File: src/rtl/uart_cmd_sched_if.sv
// Bus between the UART receiver / frame timer and the command scheduler.
// The receiver side drives the strobes; the scheduler drives the game controls.
interface uart_cmd_sched_if #(
   parameter int c_CNT_W = 3
);
   logic               i_RX_DV;
   logic [7:0]         i_RX_BYTE;
   logic               i_RX_PARITY_ERR;
   logic               i_FRAME_TICK;
   logic               o_P1_UP;
   logic               o_P1_DN;
   logic               o_P2_UP;
   logic               o_P2_DN;
   logic               o_PAUSE;
   logic               o_GAME_RST;
   logic [c_CNT_W-1:0] o_FIFO_COUNT;
   logic [7:0]         o_DROP_CNT;
   logic [7:0]         o_PERR_CNT;

   modport master (
      output i_RX_DV, i_RX_BYTE, i_RX_PARITY_ERR, i_FRAME_TICK,
      input  o_P1_UP, o_P1_DN, o_P2_UP, o_P2_DN, o_PAUSE, o_GAME_RST,
      input  o_FIFO_COUNT, o_DROP_CNT, o_PERR_CNT
   );

   modport slave (
      input  i_RX_DV, i_RX_BYTE, i_RX_PARITY_ERR, i_FRAME_TICK,
      output o_P1_UP, o_P1_DN, o_P2_UP, o_P2_DN, o_PAUSE, o_GAME_RST,
      output o_FIFO_COUNT, o_DROP_CNT, o_PERR_CNT
   );
endinterface

File: src/rtl/uart_cmd_sched.sv
// Decodes UART command bytes into Pong controls; paddle moves are queued and released one per frame tick.
// Optional build macro PARITY_CHECK_EN: discard bytes flagged with a parity error and count them.
//
// state     | meaning
// s_IDLE    | move queue empty
// s_PENDING | queue holds moves, waiting for an unpaused frame tick
// s_ISSUE   | one move pulse on the outputs, queue head popped this cycle
module uart_cmd_sched #(
   parameter int c_FIFO_DEPTH = 4,
   parameter int c_CNT_W      = 3
) (
   input logic               i_CLK,
   input logic               i_RST_N,
   uart_cmd_sched_if.slave   bus
);
   localparam int c_PTR_W = $clog2(c_FIFO_DEPTH);

   localparam logic [1:0] s_IDLE    = 2'd0;
   localparam logic [1:0] s_PENDING = 2'd1;
   localparam logic [1:0] s_ISSUE   = 2'd2;

   logic [1:0]         r_state;
   logic [1:0]         r_mem [c_FIFO_DEPTH];
   logic [c_PTR_W-1:0] r_wr_ptr;
   logic [c_PTR_W-1:0] r_rd_ptr;
   logic [c_CNT_W-1:0] r_count;
   logic               r_pause;
   logic               r_game_rst;
   logic [3:0]         r_move;
   logic [7:0]         r_drop_cnt;
   logic [7:0]         r_perr_cnt;

   logic               w_byte_ok;
   logic               w_perr_hit;
   logic               w_is_move;
   logic               w_is_pause;
   logic               w_is_rst;
   logic               w_is_other;
   logic [1:0]         w_move_code;
   logic               w_issuing;
   logic               w_full;
   logic               w_push;
   logic               w_pop;
   logic               w_drop;
   logic               w_start_issue;
   logic [c_CNT_W-1:0] w_count_nxt;

`ifdef PARITY_CHECK_EN
   assign w_perr_hit = bus.i_RX_DV & bus.i_RX_PARITY_ERR;
   assign w_byte_ok  = bus.i_RX_DV & ~bus.i_RX_PARITY_ERR;
`else
   logic w_unused_perr;
   assign w_unused_perr = bus.i_RX_PARITY_ERR;
   assign w_perr_hit    = 1'b0;
   assign w_byte_ok     = bus.i_RX_DV;
`endif

   // Move codes double as the bit index into r_move: P1 up, P1 down, P2 up, P2 down.
   always_comb begin
      w_is_move   = 1'b0;
      w_is_pause  = 1'b0;
      w_is_rst    = 1'b0;
      w_is_other  = 1'b0;
      w_move_code = 2'd0;
      if (w_byte_ok) begin
         case (bus.i_RX_BYTE)
            8'h57:   begin w_is_move = 1'b1; w_move_code = 2'd0; end
            8'h53:   begin w_is_move = 1'b1; w_move_code = 2'd1; end
            8'h49:   begin w_is_move = 1'b1; w_move_code = 2'd2; end
            8'h4B:   begin w_is_move = 1'b1; w_move_code = 2'd3; end
            8'h50:   w_is_pause = 1'b1;
            8'h52:   w_is_rst   = 1'b1;
            default: w_is_other = 1'b1;
         endcase
      end
   end

   assign w_issuing     = (r_state == s_ISSUE);
   assign w_full        = (r_count == c_CNT_W'(c_FIFO_DEPTH));
   // A full queue still accepts a move while the head is being popped.
   assign w_push        = w_is_move & (~w_full | w_issuing);
   assign w_pop         = w_issuing;
   assign w_drop        = w_is_other | (w_is_move & ~w_push);
   assign w_start_issue = (r_state == s_PENDING) & bus.i_FRAME_TICK & ~r_pause;
   assign w_count_nxt   = r_count + c_CNT_W'(w_push) - c_CNT_W'(w_pop);

   always_ff @(posedge i_CLK) begin
      if (w_push) r_mem[r_wr_ptr] <= w_move_code;
   end

   always_ff @(posedge i_CLK or negedge i_RST_N) begin
      if (!i_RST_N) begin
         r_state    <= s_IDLE;
         r_wr_ptr   <= '0;
         r_rd_ptr   <= '0;
         r_count    <= '0;
         r_pause    <= 1'b0;
         r_game_rst <= 1'b0;
         r_move     <= 4'd0;
      end else begin
         r_game_rst <= 1'b0;
         r_move     <= 4'd0;
         if (w_is_rst) begin
            // Flush wins over any pop in flight; an already-raised pulse still completes.
            r_state    <= s_IDLE;
            r_wr_ptr   <= '0;
            r_rd_ptr   <= '0;
            r_count    <= '0;
            r_pause    <= 1'b0;
            r_game_rst <= 1'b1;
         end else begin
            if (w_push)     r_wr_ptr <= r_wr_ptr + 1'b1;
            if (w_pop)      r_rd_ptr <= r_rd_ptr + 1'b1;
            if (w_is_pause) r_pause  <= ~r_pause;
            r_count <= w_count_nxt;
            case (r_state)
               s_IDLE: begin
                  if (w_push) r_state <= s_PENDING;
               end
               s_PENDING: begin
                  if (w_start_issue) begin
                     r_state <= s_ISSUE;
                     r_move  <= 4'd1 << r_mem[r_rd_ptr];
                  end
               end
               s_ISSUE: begin
                  r_state <= (w_count_nxt != '0) ? s_PENDING : s_IDLE;
               end
               default: r_state <= s_IDLE;
            endcase
         end
      end
   end

   always_ff @(posedge i_CLK or negedge i_RST_N) begin
      if (!i_RST_N) begin
         r_drop_cnt <= 8'd0;
         r_perr_cnt <= 8'd0;
      end else begin
         if (w_drop && r_drop_cnt != 8'hFF)     r_drop_cnt <= r_drop_cnt + 8'd1;
         if (w_perr_hit && r_perr_cnt != 8'hFF) r_perr_cnt <= r_perr_cnt + 8'd1;
      end
   end

   assign bus.o_P1_UP      = r_move[0];
   assign bus.o_P1_DN      = r_move[1];
   assign bus.o_P2_UP      = r_move[2];
   assign bus.o_P2_DN      = r_move[3];
   assign bus.o_PAUSE      = r_pause;
   assign bus.o_GAME_RST   = r_game_rst;
   assign bus.o_FIFO_COUNT = r_count;
   assign bus.o_DROP_CNT   = r_drop_cnt;
   assign bus.o_PERR_CNT   = r_perr_cnt;
endmodule

File: src/flat_wrapper.sv
// flat-port wrapper written by rule: the top's interface ports become plain ports
module uart_cmd_sched_flat 
#(
   parameter int c_FIFO_DEPTH = 4,
   parameter int c_CNT_W      = 3
)
  (i_CLK, i_RST_N, bus_i_RX_DV, bus_i_RX_BYTE, bus_i_RX_PARITY_ERR, bus_i_FRAME_TICK, bus_o_P1_UP, bus_o_P1_DN, bus_o_P2_UP, bus_o_P2_DN, bus_o_PAUSE, bus_o_GAME_RST, bus_o_FIFO_COUNT, bus_o_DROP_CNT, bus_o_PERR_CNT);
  uart_cmd_sched_if #(.c_CNT_W(c_CNT_W)) bus_i ();
  input logic i_CLK;
  input logic i_RST_N;
  input wire logic [$bits(bus_i.i_RX_DV)-1:0] bus_i_RX_DV;
  input wire logic [$bits(bus_i.i_RX_BYTE)-1:0] bus_i_RX_BYTE;
  input wire logic [$bits(bus_i.i_RX_PARITY_ERR)-1:0] bus_i_RX_PARITY_ERR;
  input wire logic [$bits(bus_i.i_FRAME_TICK)-1:0] bus_i_FRAME_TICK;
  output wire logic [$bits(bus_i.o_P1_UP)-1:0] bus_o_P1_UP;
  output wire logic [$bits(bus_i.o_P1_DN)-1:0] bus_o_P1_DN;
  output wire logic [$bits(bus_i.o_P2_UP)-1:0] bus_o_P2_UP;
  output wire logic [$bits(bus_i.o_P2_DN)-1:0] bus_o_P2_DN;
  output wire logic [$bits(bus_i.o_PAUSE)-1:0] bus_o_PAUSE;
  output wire logic [$bits(bus_i.o_GAME_RST)-1:0] bus_o_GAME_RST;
  output wire logic [$bits(bus_i.o_FIFO_COUNT)-1:0] bus_o_FIFO_COUNT;
  output wire logic [$bits(bus_i.o_DROP_CNT)-1:0] bus_o_DROP_CNT;
  output wire logic [$bits(bus_i.o_PERR_CNT)-1:0] bus_o_PERR_CNT;
  assign bus_i.i_RX_DV = bus_i_RX_DV;
  assign bus_i.i_RX_BYTE = bus_i_RX_BYTE;
  assign bus_i.i_RX_PARITY_ERR = bus_i_RX_PARITY_ERR;
  assign bus_i.i_FRAME_TICK = bus_i_FRAME_TICK;
  assign bus_o_P1_UP = bus_i.o_P1_UP;
  assign bus_o_P1_DN = bus_i.o_P1_DN;
  assign bus_o_P2_UP = bus_i.o_P2_UP;
  assign bus_o_P2_DN = bus_i.o_P2_DN;
  assign bus_o_PAUSE = bus_i.o_PAUSE;
  assign bus_o_GAME_RST = bus_i.o_GAME_RST;
  assign bus_o_FIFO_COUNT = bus_i.o_FIFO_COUNT;
  assign bus_o_DROP_CNT = bus_i.o_DROP_CNT;
  assign bus_o_PERR_CNT = bus_i.o_PERR_CNT;
  uart_cmd_sched #(.c_FIFO_DEPTH(c_FIFO_DEPTH), .c_CNT_W(c_CNT_W)) u_core (.i_CLK(i_CLK), .i_RST_N(i_RST_N), .bus(bus_i));
endmodule
File: config.mk
export PLATFORM = asap7
export DESIGN_NAME = uart_cmd_sched_flat
export DESIGN_NICKNAME = d
export VERILOG_FILES = /design/src/rtl/uart_cmd_sched_if.sv /design/src/rtl/uart_cmd_sched.sv /design/src/flat_wrapper.sv
export SDC_FILE = /design/constraint.sdc
export NUM_CORES = 1
export LEC_CHECK = 0
export BUFFER_PORTS_ARGS = -buffer_cell BUFx2_ASAP7_75t_R
export CORE_MARGIN = 0.5
export CORE_UTILIZATION = 30
export CORNER = BC
export DETAILED_ROUTE_END_ITERATION = 16
export PLACE_DENSITY = 0.49
export SLEW_MARGIN = 20
export SYNTH_ARGS = -nofsm -noshare
export SYNTH_HDL_FRONTEND = slang
export SYNTH_SLANG_ARGS = --single-unit
File: constraint.sdc
# times in ps, capacitances in fF
create_clock -name i_CLK -period 364 [get_ports i_CLK]
set_input_delay 36.4 -clock i_CLK [delete_from_list [all_inputs] [get_ports i_CLK]]
set_output_delay 36.4 -clock i_CLK [all_outputs]
set_load 1 [all_outputs]
==> impl_metrics.json, run 1 <==
{
  "yosysWarningCount": 1,
  "fin_util_pct": 37.7,
  "setup_viol": 0,
  "numCtsBuffers": 5,
  "power_density_nw_per_um2": 16700,
  "wl_m3_um": 178,
  "max_stage_delay_ps": 53,
  "synth_cell_types": 31,
  "avgRoutedWirePerCell_um": 1.28,
  "fp.dieH_um": 10.2,
  "drtIter0Drc": 28,
  "die_area_sq_um": 103,
  "pin_count": 38,
  "max_freq_mhz": 3480,
  "portBuffers": 28,
  "vias_per_cell": 5.15,
  "gp_congestion": 0.523,
  "worstSetupPathType": "reg2reg",
  "hold_viol_final": 0,
  "yosys.area_share.simple_pct": 25.7,
  "grt_max_degree": 24,
  "wirelength_m2_um": 183,
  "worst_pin_slew_ps": 76.0,
  "min_period_over_period_pct": 78.9,
  "ys_seq_area_share_pct": 43.9,
  "total_power_uw": 509,
  "r2r_end": "u_core.r_state[0]",
  "cts_root_buf": "BUFx2",
  "synth_comb_area_leader": "simple AND/OR/NAND/NOR gates",
  "fin_nets": 257,
  "worstHoldPathType": "in2async",
  "drt-total-wl_um": 398,
  "synth_adder_area_share_pct": 0.811,
  "rows": 33,
  "synth_area_leaders": "DFFASRHQNx1 35%, DFFHQNx1 9.3%, XNOR2x2 7.6%",
  "r2r_slack_ps": 77,
  "peakVddDrop_v": 0.00321,
  "ys_ff_latch": 31,
  "arrival_ps": 320,
  "firstDrtPassIters": 4,
  "ys.flop_type": "DFFASRHQNx1",
  "cts.sinks": 31,
  "cp_common_cell": "XNOR2x2",
  "syn_area_sq_um": 25.2,
  "slowest_stage": "DFFASRHQNx1",
  "gr-max-usage-layer": "M2",
  "end_kind": "flop",
  "holdBufCountCts": 0,
  "synth_compound_area_share_pct": 11.6,
  "dr_total_vias": 1596,
  "grt_pass1_vias": 1486,
  "syn_avg_cell_area_sq_um": 0.133,
  "slew_headroom_pct": 76.3,
  "slew_viol_final": 0,
  "reg2regPathDepth": 11,
  "status": "finished, final reports clean",
  "grt_util_m2_pct": 12.1,
  "clk_latency_ps": 37,
  "worstPathCellList": "AND2x2 -> OA211x2 -> AOI211x1 -> NAND2x2 -> FAx1 -> XNOR2x2 -> XNOR2x2 -> OR3x1 -> OR2x2 -> AO21x1 -> AO32x1",
  "initial_utilization_pct": 31.2,
  "hpwlAfterDp_um": 321,
  "synth_xor_area_share_pct": 8.28,
  "rsz0062_at_grt": "false",
  "synth_top_area_cell": "DFFASRHQNx1",
  "die_x_um": 10.2,
  "synth_common_cells": "33 x INVx1, 23 x DFFASRHQNx1, 17 x AND2x2",
  "use_m4_pct": 1.86,
  "cts_max_path_buffers": 2,
  "clk_pin_slew_worst_paths_ps": 23,
  "drive_gt1_share_pct": 32.0,
  "cts_tree": "done",
  "synth_top_area_share_pct": 34.6,
  "syn_to_final_growth_pct": 21.0,
  "finalSetupTns_ps": 0,
  "fin_ws_ps": 76.7,
  "coreArea_sq_um": 80.8,
  "preCtsSetupSlack_ps": 81.0,
  "skew_ps": 3.18,
  "r2r-start": "u_core.bus.o_FIFO_COUNT[0]",
  "path_max_fanout": 4,
  "crit_path_start_kind": "flop",
  "fillers": 443,
  "grt_pass1_wl_um": 654,
  "use_m3_pct": 9.49,
  "dr_wl_m4_um": 18,
  "overflow": 0,
  "ctsResizeCount": 0,
  "postSynth.asyncResetShare_pct": 74.2,
  "track_usage_pct": 5.18,
  "cp.required_ps": 397,
  "final_antenna_net_count": 0,
  "p_leak_uw": 0.0162,
  "drc": 0,
  "synthCells": 189,
  "drv_cap": 0,
  "n_antenna_cell": 0,
  "yosysMostFrequentCell": "INVx1",
  "postCtsSetupBuffers": 0,
  "min_period_ps": 287,
  "htreeDepth": 2
}
-- cell usage in the layout, fill, tap and decap left out --
master | synthesis | layout
BUFx2 | 11 | 34
INVx1 | 33 | 33
DFFASRHQNx1 | 23 | 23
TIEHIx1 | 1 | 23
AND2x2 | 17 | 17
AND3x1 | 14 | 14
XNOR2x2 | 12 | 12
NOR2x1 | 10 | 10
NAND2x1 | 9 | 9
AO21x1 | 9 | 9
OR3x1 | 8 | 8
AOI21x1 | 8 | 8
TIELOx1 | 1 | 8
DFFHQNx1 | 8 | 8
OA211x2 | 4 | 4
AND4x1 | 3 | 3
INVx2 | 2 | 2
OR2x2 | 2 | 2
OR4x1 | 2 | 2
AND5x1 | 1 | 1
AOI211x1 | 1 | 1
NAND2x2 | 1 | 1
XOR2x2 | 1 | 1
AO32x1 | 1 | 1
AO211x2 | 1 | 1
OR5x1 | 1 | 1
NOR3x1 | 1 | 1
OA21x2 | 1 | 1
NAND3x1 | 1 | 1
OAI21x1 | 1 | 1
FAx1 | 1 | 1
INVx4 | 0 | 1
BUFx12 | 0 | 1
BUFx3 | 0 | 1
-- power by group --
part / switching (uW) / internal (uW) / leakage (uW)
clock network: 45.7 / 42.1 / 0.000554
logic: 90.5 / 127 / 0.0120
registers: 40.7 / 163 / 0.00364
-- cells by family after synthesis --
| family | count (synthesis) |
|---|---|
| simple gates | 70 |
| buf+inv | 46 |
| flops | 31 |
| compound gates | 26 |
| xor+xnor | 13 |
| other cells | 2 |
| fa+ha+maj | 1 |
-- sequential cells by signal, indices dropped and copies added, names as in the netlist --
register                 flops
u_core.bus.o_DROP_CNT        8
u_core.r_state               2
u_core.r_mem                 8
u_core.r_move                4
u_core.bus.o_GAME_RST        1
u_core.bus.o_FIFO_COUNT      3
u_core.r_rd_ptr              2
u_core.r_wr_ptr              2
u_core.bus.o_PAUSE           1
-- through the flow --
stage	std cells	hold WS [ps]	instance area (sq um)
after floorplan	218	19.5	26.4
after global routing	310	6.38	30.5
after detailed placement	302	36.8	29.7
after global placement	302	36.8	29.7
final	310	6.86	30.5
after CTS	310	7.06	30.5
-- final cells by class --
cell class	count	area, sq um	share of cell area (%)
multi-input combinational	110	11.7	38.3
sequential	31	11.1	36.3
timing repair buffer	29	2.13	6.99
tap	66	1.92	6.32
inverter	35	1.56	5.12
tie	31	1.36	4.45
clock buffer	7	0.671	2.20
clock inverter	1	0.0875	0.287
-- per-layer routing --
| layer | up-vias | part of all wire, % |
|---|---|---|
| M1 | 667 | - |
| M2 | 858 | 46 |
| M3 | 50 | 45 |
| M4 | 21 | 4.5 |
| M5 | 0 | 4.3 |
| M6 | 0 | 0 |
| M7 | - | 0 |
-- worst max path at each step --
| stage | from | endpoint | cells past startpoint |
|---|---|---|---|
| 2_1_floorplan | u_core.bus.o_FIFO_COUNT[0] | u_core.r_state[0] | 11 |
| 3_3_place_gp | u_core.bus.o_FIFO_COUNT[0] | u_core.r_state[0] | 11 |
| 3_5_place_dp | u_core.bus.o_FIFO_COUNT[0] | u_core.r_state[0] | 11 |
| 4_1_cts | u_core.bus.o_FIFO_COUNT[0] | u_core.r_state[0] | 11 |
| 5_1_grt | u_core.bus.o_FIFO_COUNT[0] | u_core.r_state[0] | 11 |
| 6_report | u_core.bus.o_FIFO_COUNT[0] | u_core.r_state[0] | 11 |
-- critical path: cells and delay by family (launching register included) --
kind / cells / cell delay [ps]
AOI/OAI and AO/OA: 4 / 87
xor gates and xnor gates: 2 / 50
adders and majority gates: 1 / 19
DFF: 1 / 53
and+or+nand+nor: 4 / 72
(Power assumes the default switching activity.)
==> inputs of run 2 (changes only) <==
--- a/config.mk
+++ b/config.mk
@@ -10,7 +10,7 @@
 export CORE_UTILIZATION = 30
 export CORNER = BC
 export DETAILED_ROUTE_END_ITERATION = 16
-export PLACE_DENSITY = 0.49
+export PLACE_DENSITY = 0.51
 export SLEW_MARGIN = 20
 export SYNTH_ARGS = -nofsm -noshare
 export SYNTH_HDL_FRONTEND = slang
==> constraint.sdc (replaced) <==
# times in ps, capacitances in fF
create_clock -name i_CLK -period 260 [get_ports i_CLK]
set_input_delay 26 -clock i_CLK [delete_from_list [all_inputs] [get_ports i_CLK]]
set_output_delay 26 -clock i_CLK [all_outputs]
set_load 1 [all_outputs]
==> run 2 against run 1 <==
  * The flow now finishes with violations (negative setup slack)
  * Clock skew up 0.32 ps
  * Final area up 2.1%
  * Combinational power up 50%
  * Global-route usage down 0.051 points
  * Sequential power up 39%
  * Register-to-register slack worse by 85 ps
  * Worst setup slack worse by 85 ps
  * Critical path depth unchanged
  * Cell count up 2.9%
  * Sequential cell count unchanged
  * Clock-buffer cell count down 1
==> impl_metrics.json, run 2 (synthesis results as in run 1) <==
{
  "cts_max_path_buffers": 2,
  "multi_input_area_sq_um": 11.7,
  "cp.required_ps": 296,
  "grt_pass1_wl_um": 658,
  "skew_ps": 3.50,
  "crit_path_start_kind": "flop",
  "hold_viol_final": 0,
  "initial_utilization_pct": 31.2,
  "drc": 0,
  "worstHoldPathType": "in2reg",
  "mostFrequentLayoutCells": "34 x BUFx2, 33 x INVx1, 23 x DFFASRHQNx1, 23 x TIEHIx1, 17 x AND2x2",
  "end_kind": "flop",
  "seq_area_sq_um": 11.1,
  "p_leak_uw": 0.0169,
  "fin_nets": 266,
  "wirelength_m2_um": 182,
  "slew_viol_final": 0,
  "power_density_nw_per_um2": 22900,
  "postCtsSetupBuffers": 0,
  "drtIter0Drc": 26,
  "coreArea_sq_um": 80.8,
  "n_antenna_cell": 0,
  "slowest_stage": "DFFASRHQNx1",
  "final_common_cell": "BUFx2",
  "drive_gt1_share_pct": 34.4,
  "arrival_ps": 305,
  "fin_ws_ps": -8.54,
  "path_max_fanout": 2,
  "min_period_ps": 269,
  "peakVddDrop_v": 0.00410,
  "portBuffers": 28,
  "fp.dieH_um": 10.2,
  "avgRoutedWirePerCell_um": 1.24,
  "numCtsBuffers": 5,
  "fin_util_pct": 38.5,
  "drv_cap": 0,
  "overflow": 0,
  "cts.sinks": 31,
  "cts_tree": "done",
  "setup_viol": 1,
  "ctsResizeCount": 0,
  "cp_common_cell": "XNOR2x2",
  "slew_headroom_pct": 76.4,
  "cts_root_buf": "BUFx2",
  "preCtsSetupSlack_ps": -5.58,
  "worstPathCellList": "AND2x2 -> OA211x2 -> AOI211x1 -> NAND2x2 -> FAx1 -> XNOR2x2 -> XNOR2x2 -> OR3x1 -> OR2x2 -> AO21x1 -> AO32x1",
  "vias_per_cell": 5.14,
  "fillers": 435,
  "max_freq_mhz": 3720,
  "clk_latency_ps": 37,
  "worst_pin_slew_ps": 75.4,
  "dr_wl_m4_um": 21,
  "hpwlAfterDp_um": 318,
  "rows": 33,
  "grt_pass1_vias": 1552,
  "wl_m3_um": 173,
  "clk_pin_slew_worst_paths_ps": 23,
  "gp_congestion": 0.564,
  "violations": "negative setup slack",
  "worstSetupPathType": "reg2reg",
  "max_stage_delay_ps": 46,
  "worst_hold_slack_ps": 5.50,
  "status": "complete, but fails checks",
  "grt_max_degree": 24,
  "pin_count": 38,
  "syn_to_final_growth_pct": 23.5,
  "firstDrtPassIters": 2,
  "rsz0062_at_grt": "true",
  "htreeDepth": 2,
  "final_antenna_net_count": 0,
  "min_period_over_period_pct": 103,
  "die_x_um": 10.2,
  "dr_total_vias": 1639,
  "die_area_sq_um": 103,
  "track_usage_pct": 5.13,
  "drt-total-wl_um": 394
}
-- run 2: metrics by stage --
step	setup TNS (ps)	area [sq um]	power [uW]	std cells
global route	-15.2	31.1	744	319
global placement	-3.07	30.4	614	310
CTS	-7.28	31.1	719	319
floorplan	-33.1	26.4	538	218
detailed placement	-5.58	30.4	617	310
finish	-8.54	31.1	712	319
-- run 2: worst paths after layout --
path,slack (ps),cells past startpoint,endpoint,start
min,6,2,u_core.r_state[1],bus_i_FRAME_TICK
min in group asynchronous,8,2,u_core.bus.o_DROP_CNT[6],i_RST_N
max reg2reg,-9,11,u_core.r_state[0],u_core.bus.o_FIFO_COUNT[1]
min reg2reg,37,1,u_core.r_mem[1][0],u_core.r_mem[1][0]
max,-9,11,u_core.r_state[0],u_core.bus.o_FIFO_COUNT[1]
max in group asynchronous,235,2,u_core.bus.o_DROP_CNT[2],i_RST_N
-- run 2: cell type report --
| type | instances | area share, % |
|---|---|---|
| clock inverter | 2 | 0.469 |
| inverter | 35 | 5.02 |
| tap | 66 | 6.19 |
| multi-input combinational | 110 | 37.6 |
| clock buffer | 6 | 1.55 |
| timing repair buffer | 38 | 9.33 |
| tie | 31 | 4.36 |
| sequential | 31 | 35.5 |
-- run 2: where the power goes --
group	switching (uW)	total, uW	internal (uW)	leakage [uW]
Clock	64.8	104	39.2	0.000402
Combinational	133	326	192	0.0128
Sequential	54.1	283	229	0.00364
Total	252	712	460	0.0169
-- run 2: repair_timing --
action	4_1_cts	5_1_grt
hold buffers	1	0
endpoints found under the hold margin	23	0
setup endpoints to repair	1	1
pin swaps	0	4
-- run 2: metal layers --
layer | track usage (%) | share of wire (%) | up-vias
M1 | - | - | 685
M2 | 12.4 | 46 | 872
M3 | 9.18 | 44 | 61
M4 | 1.78 | 5.3 | 21
M5 | 1.93 | 4.3 | 0
M6 | 0 | 0 | 0
M7 | 0 | 0 | -
-- run 2: worst max-delay path: cells and delay by family, from the launching register on --
family / cells / cell delay, ps
adder cells (fa/ha/maj): 1 / 20
flip-flops: 1 / 46
AO/OA/AOI/OAI: 4 / 83
AND/OR/NAND/NOR: 4 / 67
XOR/XNOR: 2 / 50
==> inputs of run 3 (changes only) <==
--- a/config.mk
+++ b/config.mk
@@ -10,7 +10,7 @@
 export CORE_UTILIZATION = 30
 export CORNER = BC
 export DETAILED_ROUTE_END_ITERATION = 16
-export PLACE_DENSITY = 0.51
+export PLACE_DENSITY = 0.49
 export SLEW_MARGIN = 20
 export SYNTH_ARGS = -nofsm -noshare
 export SYNTH_HDL_FRONTEND = slang
==> constraint.sdc (replaced) <==
# times in ps, capacitances in fF
create_clock -name i_CLK -period 310 [get_ports i_CLK]
set_input_delay 31 -clock i_CLK [delete_from_list [all_inputs] [get_ports i_CLK]]
set_output_delay 31 -clock i_CLK [all_outputs]
set_load 1 [all_outputs]
==> run 3 against run 2 <==
  * The run now ends clean
  * Worst setup slack improved by 30 ps
  * Clock power about the same
  * First-iteration DRC count increased by 31%
  * Fmax decreased by 7.0%
  * Sequential cell count unchanged
  * Wire length increased by 0.25%
  * Register-to-register slack improved by 30 ps
  * Critical endpoint unchanged
  * Largest cell class unchanged
  * Highest routed layer unchanged
==> impl_metrics.json, run 3 (synthesis results as in run 1) <==
{
  "die_area_sq_um": 103,
  "clk_latency_ps": 38,
  "power_density_nw_per_um2": 19700,
  "postCtsSetupBuffers": 0,
  "peakVddDrop_v": 0.00381,
  "worstPathCellList": "AND2x2 -> OA211x2 -> AOI211x1 -> NAND2x2 -> FAx1 -> XNOR2x2 -> XNOR2x2 -> OR3x1 -> OR2x2 -> AO21x1 -> AO32x1",
  "clk_pin_slew_worst_paths_ps": 25,
  "worst_pin_slew_ps": 75.0,
  "p_leak_uw": 0.0162,
  "hpwlAfterDp_um": 315,
  "dp_cells": 302,
  "grt_pass1_vias": 1536,
  "die_x_um": 10.2,
  "grt_max_degree": 24,
  "mostFrequentLayoutCells": "33 x INVx1, 33 x BUFx2, 23 x DFFASRHQNx1, 23 x TIEHIx1, 17 x AND2x2",
  "path_max_fanout": 4,
  "max_freq_mhz": 3460,
  "worstHoldPathType": "in2async",
  "fp.dieH_um": 10.2,
  "r2r_end": "u_core.r_state[0]",
  "htreeDepth": 2,
  "drv_cap": 0,
  "vias_per_cell": 5.22,
  "drive_gt1_share_pct": 32.0,
  "n_antenna_cell": 0,
  "overflow": 0,
  "end_kind": "flop",
  "drc": 0,
  "worst_hold_slack_ps": 0.727,
  "grt_pass1_wl_um": 666,
  "cts_max_path_buffers": 2,
  "cts_root_buf": "BUFx2",
  "cp.required_ps": 343,
  "coreArea_sq_um": 80.8,
  "max_stage_delay_ps": 53,
  "fin_util_pct": 37.7,
  "track_usage_pct": 5.13,
  "hold_viol_final": 0,
  "portBuffers": 28,
  "finalSetupTns_ps": 0,
  "pin_count": 38,
  "skew_ps": 3.95,
  "fillers": 418,
  "reg2regPathDepth": 11,
  "final_antenna_net_count": 0,
  "crit_path_start_kind": "flop",
  "gp_congestion": 0.522,
  "total_power_uw": 600,
  "min_period_ps": 289,
  "worstSetupPathType": "reg2reg",
  "holdBufCountCts": 0,
  "r2r_slack_ps": 21,
  "drtIter0Drc": 34,
  "cts.sinks": 31,
  "cp_common_cell": "XNOR2x2",
  "status": "finished, final reports clean",
  "numCtsBuffers": 5,
  "rows": 33,
  "ctsResizeCount": 0,
  "drt-total-wl_um": 395,
  "final-instance-count-excl-fill": 310,
  "slowest_stage": "DFFASRHQNx1",
  "rsz0062_at_grt": "false",
  "slew_viol_final": 0,
  "dr_total_vias": 1619,
  "cts_tree": "done",
  "slew_headroom_pct": 76.6,
  "arrival_ps": 322,
  "min_period_over_period_pct": 93.1,
  "fin_nets": 257,
  "r2r-start": "u_core.bus.o_FIFO_COUNT[0]",
  "firstDrtPassIters": 2,
  "syn_to_final_growth_pct": 21.0,
  "initial_utilization_pct": 31.2,
  "setup_viol": 0,
  "avgRoutedWirePerCell_um": 1.27
}
-- run 3: final cells by class --
cell class | instances | area, sq um | area share [%]
clock buffers | 6 | 0.598 | 1.96
clock inverters | 2 | 0.175 | 0.574
inverters | 35 | 1.56 | 5.12
flip-flops and latches | 31 | 11.1 | 36.3
well taps | 66 | 1.92 | 6.32
multi-input cells | 110 | 11.7 | 38.3
tie cells | 31 | 1.36 | 4.45
repair buffers | 29 | 2.13 | 6.99
-- run 3: worst max-delay path by stage --
stage	cells past startpoint	end	slack [ps]	startpoint
2_1_floorplan	11	u_core.r_state[0]	11	u_core.bus.o_FIFO_COUNT[0]
3_3_place_gp	11	u_core.r_state[0]	29	u_core.bus.o_FIFO_COUNT[0]
3_5_place_dp	11	u_core.r_state[0]	30	u_core.bus.o_FIFO_COUNT[0]
4_1_cts	11	u_core.r_state[0]	24	u_core.bus.o_FIFO_COUNT[0]
5_1_grt	11	u_core.r_state[0]	15	u_core.bus.o_FIFO_COUNT[0]
6_report	11	u_core.r_state[0]	21	u_core.bus.o_FIFO_COUNT[0]
-- run 3: critical path: cells and delay by family, from the launching register on --
family	cells	cell delay, ps
adders and majority gates	1	19
DFF	1	53
and+or+nand+nor	4	72
AOI/OAI and AO/OA	4	87
xor gates and xnor gates	2	50
-- run 3: per-stage QoR --
step	setup slack [ps]	cell area, sq um
global route	14.7	30.5
floorplan	11.0	26.4
finish	21.4	30.5
CTS	23.8	30.5
detailed placement	30.2	29.7
global placement	29.3	29.7
-- run 3: power breakdown --
group	switching [uW]	internal, uW
Sequential	48.2	192
Combinational	107	149
Clock	56.5	47.9
Total	212	388
-- run 3: per-layer routing --
layer  track usage [%]  vias up  wire length (um)
M3                9.49       54               178
M6                   0        0                 0
M1                   -      667                 -
M5                1.76        0                15
M4                1.94       21                21
M7                   0        -                 0
M2                12.1      877               179
